$ cat src/rtl/sort_result_reader.sv
// Streams the sorted result RAM out on a valid/ready port after sort_done, flagging order violations.
// Define SORT_READER_DESC_EN to read the RAM from the top address down and require a non-decreasing stream.
module sort_result_reader #(
  parameter int DATA_W = 8,
  parameter int DEPTH  = 8,
  parameter int ADDR_W = 3
) (
  input  logic              clk,
  input  logic              rst,
  input  logic              sort_done,
  output logic              rd_en,
  output logic [ADDR_W-1:0] rd_addr,
  input  logic [DATA_W-1:0] rd_data,
  output logic [DATA_W-1:0] out_data,
  output logic              out_valid,
  input  logic              out_ready,
  output logic              out_last,
  output logic              busy,
  output logic              order_err,
  output logic [7:0]        pass_cnt
);

  typedef enum logic [2:0] {S_IDLE, S_READ, S_CAPT, S_HOLD, S_DONE} state_t;

`ifdef SORT_READER_DESC_EN
  localparam logic [ADDR_W-1:0] FIRST_IDX = ADDR_W'(DEPTH - 1);
  localparam logic [ADDR_W-1:0] LAST_IDX  = '0;
`else
  localparam logic [ADDR_W-1:0] FIRST_IDX = '0;
  localparam logic [ADDR_W-1:0] LAST_IDX  = ADDR_W'(DEPTH - 1);
`endif

  state_t              r_state;
  state_t              w_state_next;
  logic [ADDR_W-1:0]   r_idx;
  logic [ADDR_W-1:0]   w_idx_step;
  logic                r_rd_en;
  logic [ADDR_W-1:0]   r_rd_addr;
  logic [DATA_W-1:0]   r_out_data;
  logic                r_out_valid;
  logic                r_out_last;
  logic                r_order_err;
  logic [7:0]          r_pass_cnt;
  logic                w_is_last;
  logic                w_accept;
  logic                w_order_bad;
  logic                w_busy;

  assign w_is_last = (r_idx == LAST_IDX);
  assign w_accept  = r_out_valid & out_ready;

`ifdef SORT_READER_DESC_EN
  assign w_idx_step  = r_idx - ADDR_W'(1);
  assign w_order_bad = (rd_data < r_out_data);
`else
  assign w_idx_step  = r_idx + ADDR_W'(1);
  assign w_order_bad = (rd_data > r_out_data);
`endif

  always_ff @(posedge clk) begin
    if (!rst) r_state <= S_IDLE;
    else      r_state <= w_state_next;
  end

  always_comb begin
    w_state_next = r_state;
    w_busy       = 1'b0;
    case (r_state)
      S_IDLE: if (sort_done) w_state_next = S_READ;
      S_READ: begin
        w_busy       = 1'b1;
        w_state_next = S_CAPT;
      end
      S_CAPT: begin
        w_busy       = 1'b1;
        w_state_next = S_HOLD;
      end
      S_HOLD: begin
        w_busy = 1'b1;
        if (w_accept) w_state_next = w_is_last ? S_DONE : S_READ;
      end
      S_DONE: if (!sort_done) w_state_next = S_IDLE;
      default: w_state_next = S_IDLE;
    endcase
  end

  // rd_en is issued on the edge entering READ so it is high for exactly that state
  always_ff @(posedge clk) begin
    if (!rst) begin
      r_idx       <= '0;
      r_rd_en     <= 1'b0;
      r_rd_addr   <= '0;
      r_out_data  <= '0;
      r_out_valid <= 1'b0;
      r_out_last  <= 1'b0;
      r_order_err <= 1'b0;
      r_pass_cnt  <= '0;
    end else begin
      r_rd_en <= 1'b0;
      case (r_state)
        S_IDLE: begin
          r_idx <= FIRST_IDX;
          if (sort_done) begin
            r_order_err <= 1'b0;
            r_rd_en     <= 1'b1;
            r_rd_addr   <= FIRST_IDX;
          end
        end
        S_CAPT: begin
          r_out_data  <= rd_data;
          r_out_valid <= 1'b1;
          r_out_last  <= w_is_last;
          if ((r_idx != FIRST_IDX) && w_order_bad) r_order_err <= 1'b1;
        end
        S_HOLD: begin
          if (w_accept) begin
            r_out_valid <= 1'b0;
            r_out_last  <= 1'b0;
            if (w_is_last) begin
              r_pass_cnt <= r_pass_cnt + 8'd1;
            end else begin
              r_idx     <= w_idx_step;
              r_rd_en   <= 1'b1;
              r_rd_addr <= w_idx_step;
            end
          end
        end
        default: ;
      endcase
    end
  end

  assign rd_en     = r_rd_en;
  assign rd_addr   = r_rd_addr;
  assign out_data  = r_out_data;
  assign out_valid = r_out_valid;
  assign out_last  = r_out_last;
  assign busy      = w_busy;
  assign order_err = r_order_err;
  assign pass_cnt  = r_pass_cnt;

endmodule
$ cat config.mk
export PLATFORM = ihp-sg13g2
export DESIGN_NAME = sort_result_reader
export DESIGN_NICKNAME = d
export VERILOG_FILES = /design/src/rtl/sort_result_reader.sv
export SDC_FILE = /design/constraint.sdc
export NUM_CORES = 1
export LEC_CHECK = 0
export ABC_AREA = 1
export ABC_CLOCK_PERIOD_IN_PS = 1860
export BUFFER_PORTS_ARGS = -buffer_cell sg13g2_buf_2
export CAP_MARGIN = 10
export CORE_AREA = 25 25 106 109
export DETAILED_ROUTE_END_ITERATION = 16
export DIE_AREA = 0 0 131 134
export PLACE_DENSITY_LB_ADDON = 0.3
export SYNTH_ARGS = -nofsm -noshare
export SYNTH_HDL_FRONTEND = slang
export SYNTH_SLANG_ARGS = --single-unit
$ cat constraint.sdc
create_clock -name clk -period 1.86 [get_ports clk]
set_input_delay 0.186 -clock clk [delete_from_list [all_inputs] [get_ports clk]]
set_output_delay 0.186 -clock clk [all_outputs]
set_load 0.05 [all_outputs]
; ---- Yosys cells after proc, flatten, opt, wreduce, memory -nomap -nowiden
; Index checks and enable logic that the tools add are counted.
[totals]
word_cells = 57
reg_bits = 29
output_inout_bits = 24
input_bits = 12
[classes]
bitwise_logic = 1
n_reduce_logical = 13
eq_ne = 10
n_lt_le_gt_ge = 1
n_addsub = 2
mux = 21
[op_table]
columns = cell, count
row1 = 3-bit 2-to-1 mux, 7
row2 = 3-bit case mux with 5 select lines, 1
row3 = 3-bit case mux with 2 select lines, 2
row4 = 3-bit AND reduction, 4
row5 = "2-bit != test, second input constant", 5
row6 = "8-bit by 1-bit adder with 8-bit output, second input constant", 1
row7 = 8-bit greater-than comparator, 1
row8 = 1-bit case mux with 2 select lines, 4
row9 = 1-bit 2-to-1 mux, 7
row10 = "3-bit by 2-bit equality test with 1-bit output, second input constant", 2
row11 = "3-bit equality test, second input constant", 2
row12 = 2-bit nonzero test, 3
row13 = 4-bit AND reduction, 1
row14 = "3-bit by 1-bit adder with 3-bit output, second input constant", 1
row15 = "3-bit by 1-bit equality test with 1-bit output, second input constant", 1
row16 = 3-bit logical NOT, 1
row17 = 3-bit nonzero test, 1
row18 = 3-bit OR reduction, 1
row19 = 2-bit AND reduction, 1
row20 = 1-bit AND, 1
row21 = 1-bit logical AND, 1

; ---- Longest topological paths before layout
; Gate-level depths: netlist of the first run.
[logic_depth]
word_depth = 4
mapped_depth = 10
depth_no_buf = 10

; ---- Worst setup path before layout of the first run
; Ideal clock, no wire load.
[synth_timing]
path_kind = register to register
startpoint = reg, netlist name out_valid
endpoint = reg r_out_data[7], in the netlist out_data[7]
path_stages_with_launch = 9
setup_ns = 0.125
t_required_ns = 1.735
path_slack_ns = 0.725
arrival_time_ns = 1.010
period_less_slack_ns = 1.135
n_path_buf = 1
path_cell_list = dfrbpq_1 > nand2_1 > inv_1 > nor2_2 > nor3_1 > nand2_2 > buf_2 > o21ai_1 > a21oi_1
[synth_lines]
columns = element, line
row1 = to (signal assigned), 110  ; r_out_data <= rd_data;
row2 = to (decl), 39  ; logic [DATA_W-1:0] r_out_data;

; ---- Final worst setup path of the first run
[layout_timing]
startpoint = reg r_state[2]
endpoint = reg r_out_data[4], in the netlist out_data[4]
[layout_between]
elab_chain_cells = 1
[layout_lines]
columns = element, line
row1 = from (decl), 33  ; state_t r_state;
row2 = from (signal assigned), 62  ; else r_state <= w_state_next;
row3 = 3-bit by 2-bit equality test with 1-bit output, 100  ; case (r_state)
; Every way passes these cells.
; A chain may end at the register's enable or synchronous reset.

==> results of run 1 <==
## cells by family (layout without fill, tap and decap cells)
family / after synthesis / after routing
flops: 29 / 29
simple gates: 82 / 82
buf+inv: 37 / 84
other cells: 1 / 29
compound gates: 47 / 47
xor+xnor: 4 / 4
## worst max-delay path, cell delays in order, from the launching register on
cell	delay (ps)
dfrbpq_1	250
inv_2	40
nand3_1	100
nor2_2	80
nor3_1	150
nand2_2	160
buf_1	180
o21ai_1	130
a21oi_1	50
## state kept, by name, indices dropped and copies added, names as in the netlist
name / count
r_idx: 3
order_err: 1
out_valid: 1
r_state: 3
rd_addr: 3
out_data: 8
rd_en: 1
pass_cnt: 8
out_last: 1
## metal layers
| layer | up-vias | global-route usage (%) | wire, um |
|---|---|---|---|
| Metal1 | 784 | - | - |
| Metal2 | 575 | 10.6 | 2740 |
| Metal3 | 22 | 7.28 | 2320 |
| Metal4 | 0 | 0.158 | 105 |
| Metal5 | - | 0 | 0 |
## final cells by class
type / count / area (sq um) / area share [%]
Sequential cell: 29 / 1420 / 40.9
Multi-Input combinational cell: 133 / 1160 / 33.5
Timing Repair Buffer: 39 / 347 / 9.97
Tie cell: 29 / 210 / 6.05
Inverter: 33 / 187 / 5.38
Clock buffer: 9 / 131 / 3.76
Clock inverter: 3 / 16.3 / 0.470
## final timing paths
path | to | slack [ps] | startpoint | cells past startpoint
max | out_data[4] | 600 | r_state[2] | 8
min | out_data[6] | 170 | rd_data[6] | 3
max reg2reg | out_data[4] | 600 | r_state[2] | 8
min reg2reg | rd_addr[1] | 290 | rd_addr[1] | 2
## where the power goes
group	switching [mW]	total, mW	internal (mW)
logic	0.155	0.224	0.0692
registers	0.0202	0.920	0.900
clock network	0.151	0.333	0.181
## synth_stat cells (all sizes together)
master	n
o21ai	22
nand3	6
and2	1
nand2b	5
inv	33
dfrbpq	29
tiehi	1
xnor2	2
nor2	26
a21oi	25
buf	4
xor2	2
nand4	1
nand2	27
and3	1
nor2b	6
nor3	9
==> results.py, run 1 <==
metrics = {
    "synthesis": {
        "synth_compound_area_share_pct": 15.2,
        "synth-xor-area-share_pct": 2.07,
        "ys_seq_area_share_pct": 50.5,
        "synthTopCellsByArea": "dfrbpq_1 (51%), a21oi_1 (8.1%), o21ai_1 (7.1%), nand2_1 (6.5%), nor2_1 (6.5%)",
        "syn_inst": 200,
        "synth_mux_area_share_pct": 0,
        "yosysTopAreaCell": "dfrbpq_1",
        "synth_comb_area_leader": "simple AND/OR/NAND/NOR gates",
        "synth-seq-cells": 29,
        "synth_top_area_share_pct": 50.5,
        "yosysWarningCount": 1,
        "synth_area_sq_um": 2810,
        "synth-simple-area-share_pct": 24.2,
        "yosysUniqueCellTypes": 25,
        "avgSynthCellArea_sq_um": 14.1,
    },
    "timing": {
        "worst_pin_slew_ps": 217,
        "max_clock_freq_mhz": 796,
        "whs_ps": 166,
        "grt_setup_unrepaired": "false",
        "setup_viol": 0,
        "final.setup.tns_ps": 0,
        "finClkSkew_ps": 3.90,
        "slew_headroom_pct": 91.4,
        "slew_violations": 0,
        "min_period_over_period_pct": 67.6,
        "final_hold_viol_count": 0,
        "fin_ws_ps": 603,
        "drv_fanout": 0,
        "fin_crit_ps": 1260,
    },
    "routing": {
        "drc": 0,
        "vias": 1381,
        "route.antenna.remaining_nets": 0,
        "wl_per_cell_um": 18.8,
        "dr.pass1.iters": 4,
        "drt-initial-drc-count": 116,
        "wl_um": 5160,
        "vias_per_cell": 5.02,
    },
    "worst_setup_path": {
        "critPathRequiredTime_ps": 1950,
        "end_kind": "flip-flop",
        "cp_data_arrival_time_ps": 1350,
        "critPathMaxFanout": 8,
        "critPathLaunchType": "flip-flop",
        "worstSetupPathType": "reg2reg",
    },
    "placement": {
        "pre_cts_slack_ps": 628,
        "place_area_sq_um": 3330,
        "dp.cells": 263,
        "gp_congestion": 0.498,
        "post-dp-hpwl_um": 4230,
        "io_buffer_count": 35,
    },
    "clock_network": {
        "postCtsHoldBufs": 0,
        "cts_made_buffers": 9,
        "cts_setup_buffers": 0,
        "cts.path.max_buffers": 2,
        "path_clk_slew_ps": 40,
        "cts_sinks": 29,
        "cts_htree_levels": 3,
        "cts_tree": "done",
        "cts-root-buf": "buf_4",
        "clock_latency_ps": 220,
        "ctsResizeCount": 0,
    },
    "cells_and_area": {
        "fin_util_pct": 54.6,
        "stdcell_count": 275,
        "layout_common_cells": "buf_2 (35), inv_1 (34), dfrbpq_1 (29), tiehi (29)",
        "drive_gt1_share_pct": 18.9,
        "layout.nets": 286,
        "syn2layout_area_growth_pct": 23.7,
        "mostFrequentLayoutCell": "buf_2",
        "stdcell_area_sq_um": 3480,
        "fill_cells": 386,
        "n_antenna_cell": 0,
    },
    "global_route": {
        "grt_usage_pct": 4.40,
        "grt_max_degree": 9,
        "overflow": 0,
        "grt_pass1_wl_um": 8470,
        "antenna_found_initial": 0,
        "grt_pass1_vias": 1408,
    },
    "floorplan": {
        "initial_core_util_pct": 44.2,
        "taps": 0,
        "std_cell_rows": 21,
        "top_level_ports": 36,
        "die_y_um": 134,
        "die_w_um": 131,
        "dieArea_sq_um": 17600,
        "core_sq_um": 6360,
    },
    "run_status": {
        "run_status": "finished, final reports clean",
    },
    "pwr": {
        "ir_drop_mv": 5.94,
        "power.static_leakage_nw": 191,
        "p_total_mw": 1.48,
        "p_per_area_nw_per_um2": 425,
    },
    "job": {
        "maxCapViolations": 0,
    },
    "worst_hold_path": {
        "min_path_type": "in2reg",
    },
}
Note: power is estimated with default switching activity, not from simulation.
==> run 2, diff against run 1 <==
ABC_CLOCK_PERIOD_IN_PS = 1200   (was 1860)
clock period = 1.2 ns   (was 1.86 ns; I/O delays follow)
==> run 2 against run 1 <==
Register-to-register slack lost 530 ps. Clock skew is 1.7 ps higher. Die area stayed put. Highest routed layer unchanged.
==> results.py, run 2 (same netlist as run 1, synthesis figures left out) <==
metrics = {
    "global_route": {
        "grt_max_degree": 9,
        "grtUsagemetal2_pct": 10.5,
        "grt_busiest_layer": "Metal2",
        "use_metal4_pct": 0,
        "grt_util_metal3_pct": 7.30,
        "grt_pass1_vias": 1381,
        "overflow": 0,
        "antenna_found_initial": 0,
        "grt_usage_pct": 4.36,
        "grt_pass1_wl_um": 8380,
    },
    "cells_and_area": {
        "layout_common_cells": "buf_2 (36), inv_1 (34), dfrbpq_1 (29), tiehi (29)",
        "stdcell_count": 280,
        "multi_input_area_sq_um": 1170,
        "fill_cells": 392,
        "drive_gt1_share_pct": 19.6,
        "syn2layout_area_growth_pct": 25.6,
        "mostFrequentLayoutCell": "buf_2",
        "n_antenna_cell": 0,
        "layout.nets": 291,
        "regArea_sq_um": 1420,
        "fin_util_pct": 55.5,
    },
    "timing": {
        "slew_headroom_pct": 93.1,
        "setup_viol": 0,
        "final.setup.tns_ps": 0,
        "final_hold_viol_count": 0,
        "finClkSkew_ps": 5.63,
        "fin_crit_ps": 1120,
        "grt_setup_unrepaired": "true",
        "worst_pin_slew_ps": 173,
        "max_clock_freq_mhz": 889,
        "min_period_over_period_pct": 93.7,
        "slew_violations": 0,
        "drv_fanout": 0,
        "fin_ws_ps": 75.7,
    },
    "pwr": {
        "p_seq_share_pct": 61.9,
        "p_per_area_nw_per_um2": 652,
        "p_comb_share_pct": 15.3,
        "p_int_mw": 1.79,
        "power.static_leakage_nw": 186,
        "ir_drop_mv": 11.8,
        "switchingPower_mw": 0.514,
        "p_sw_share_pct": 22.3,
        "pwr-share-clk_pct": 22.8,
    },
    "routing": {
        "drc": 0,
        "dr_wl_metal3_um": 2400,
        "dr.pass1.iters": 4,
        "route.antenna.remaining_nets": 0,
        "wl_per_cell_um": 18.5,
        "wl_metal2_um": 2720,
        "drt-initial-drc-count": 69,
        "vias": 1399,
        "vias_per_cell": 5.00,
        "wl_metal4_um": 62,
        "wl_um": 5170,
    },
    "placement": {
        "io_buffer_count": 35,
        "dp.cells": 266,
        "pre_cts_slack_ps": 29.4,
        "gp_congestion": 0.510,
        "post-dp-hpwl_um": 4110,
    },
    "clock_network": {
        "cts_sinks": 29,
        "cts-root-buf": "buf_4",
        "cts.path.max_buffers": 2,
        "cts_tree": "done",
        "clock_latency_ps": 220,
        "cts_htree_levels": 3,
        "cts_made_buffers": 9,
        "path_clk_slew_ps": 40,
    },
    "floorplan": {
        "top_level_ports": 36,
        "taps": 0,
        "die_w_um": 131,
        "die_y_um": 134,
        "dieArea_sq_um": 17600,
        "std_cell_rows": 21,
        "core_sq_um": 6360,
        "initial_core_util_pct": 44.2,
    },
    "worst_setup_path": {
        "cp_data_arrival_time_ps": 1230,
        "critPathMaxFanout": 6,
        "end_kind": "flip-flop",
        "worstSetupPathType": "reg2reg",
        "critPathLaunchType": "flip-flop",
        "critPathRequiredTime_ps": 1300,
    },
    "worst_hold_path": {
        "min_path_type": "in2reg",
    },
    "run_status": {
        "run_status": "finished, final reports clean",
    },
    "job": {
        "maxCapViolations": 0,
    },
}
-- run 2: changes by cell type in the layout (fill, tap and decap cells not counted), sizes merged --
cell	delta
buf	+5
-- run 2: repair_timing --
item	CTS	global route
gates resized for setup	0	1
setup endpoints to repair	1	14
pin swaps	1	1
hold buffers	0	0
setup buffers	0	2
-- run 2: final cells by class --
cell class	count	area share (%)
clock buffer	9	3.70
timing repair buffer	44	11.1
sequential	29	40.3
tie	29	5.96
inverter	33	5.30
multi-input combinational	133	33.2
clock inverter	3	0.463
-- run 2: worst paths after layout --
path                            startpoint           to  slack, ps  cells after the start
worst max-delay path            r_state[1]  pass_cnt[7]         80                      8
worst max register to register  r_state[1]  pass_cnt[7]         80                      8
worst min register to register  rd_addr[2]   rd_addr[2]        290                      2
worst min-delay path            rd_data[1]  out_data[1]         90                      3
-- run 2: power groups by stage --
stage	sequential (mW)	clock, mW	combinational (mW)
after floorplan	1.52	0	0.171
after CTS	1.43	0.549	0.353
final	1.42	0.526	0.351
after global routing	1.43	0.601	0.394
after global placement	1.44	0	0.348
after detailed placement	1.44	0	0.351
-- run 2: routing by layer --
| layer | share of wire (%) | vias up |
|---|---|---|
| Metal5 | 0 | - |
| Metal2 | 52 | 593 |
| Metal4 | 1.2 | 0 |
| Metal1 | - | 792 |
| Metal3 | 46 | 14 |
-- run 2: worst max-delay path: stages (launching register included) --
cell,delay [ps]
dfrbpq_1,220
nand3_1,100
buf_4,100
inv_4,40
nand2_2,90
nor3_2,170
nand3_1,160
nand2b_2,50
nor2b_2,90
-- run 2: metrics by stage --
step	instance area, sq um	power, mW	hold WS (ps)
floorplan	3010	1.69	234
global placement	3350	1.79	279
detailed placement	3350	1.79	287
CTS	3500	2.33	77.7
global route	3530	2.42	79.4
finish	3530	2.30	92.8
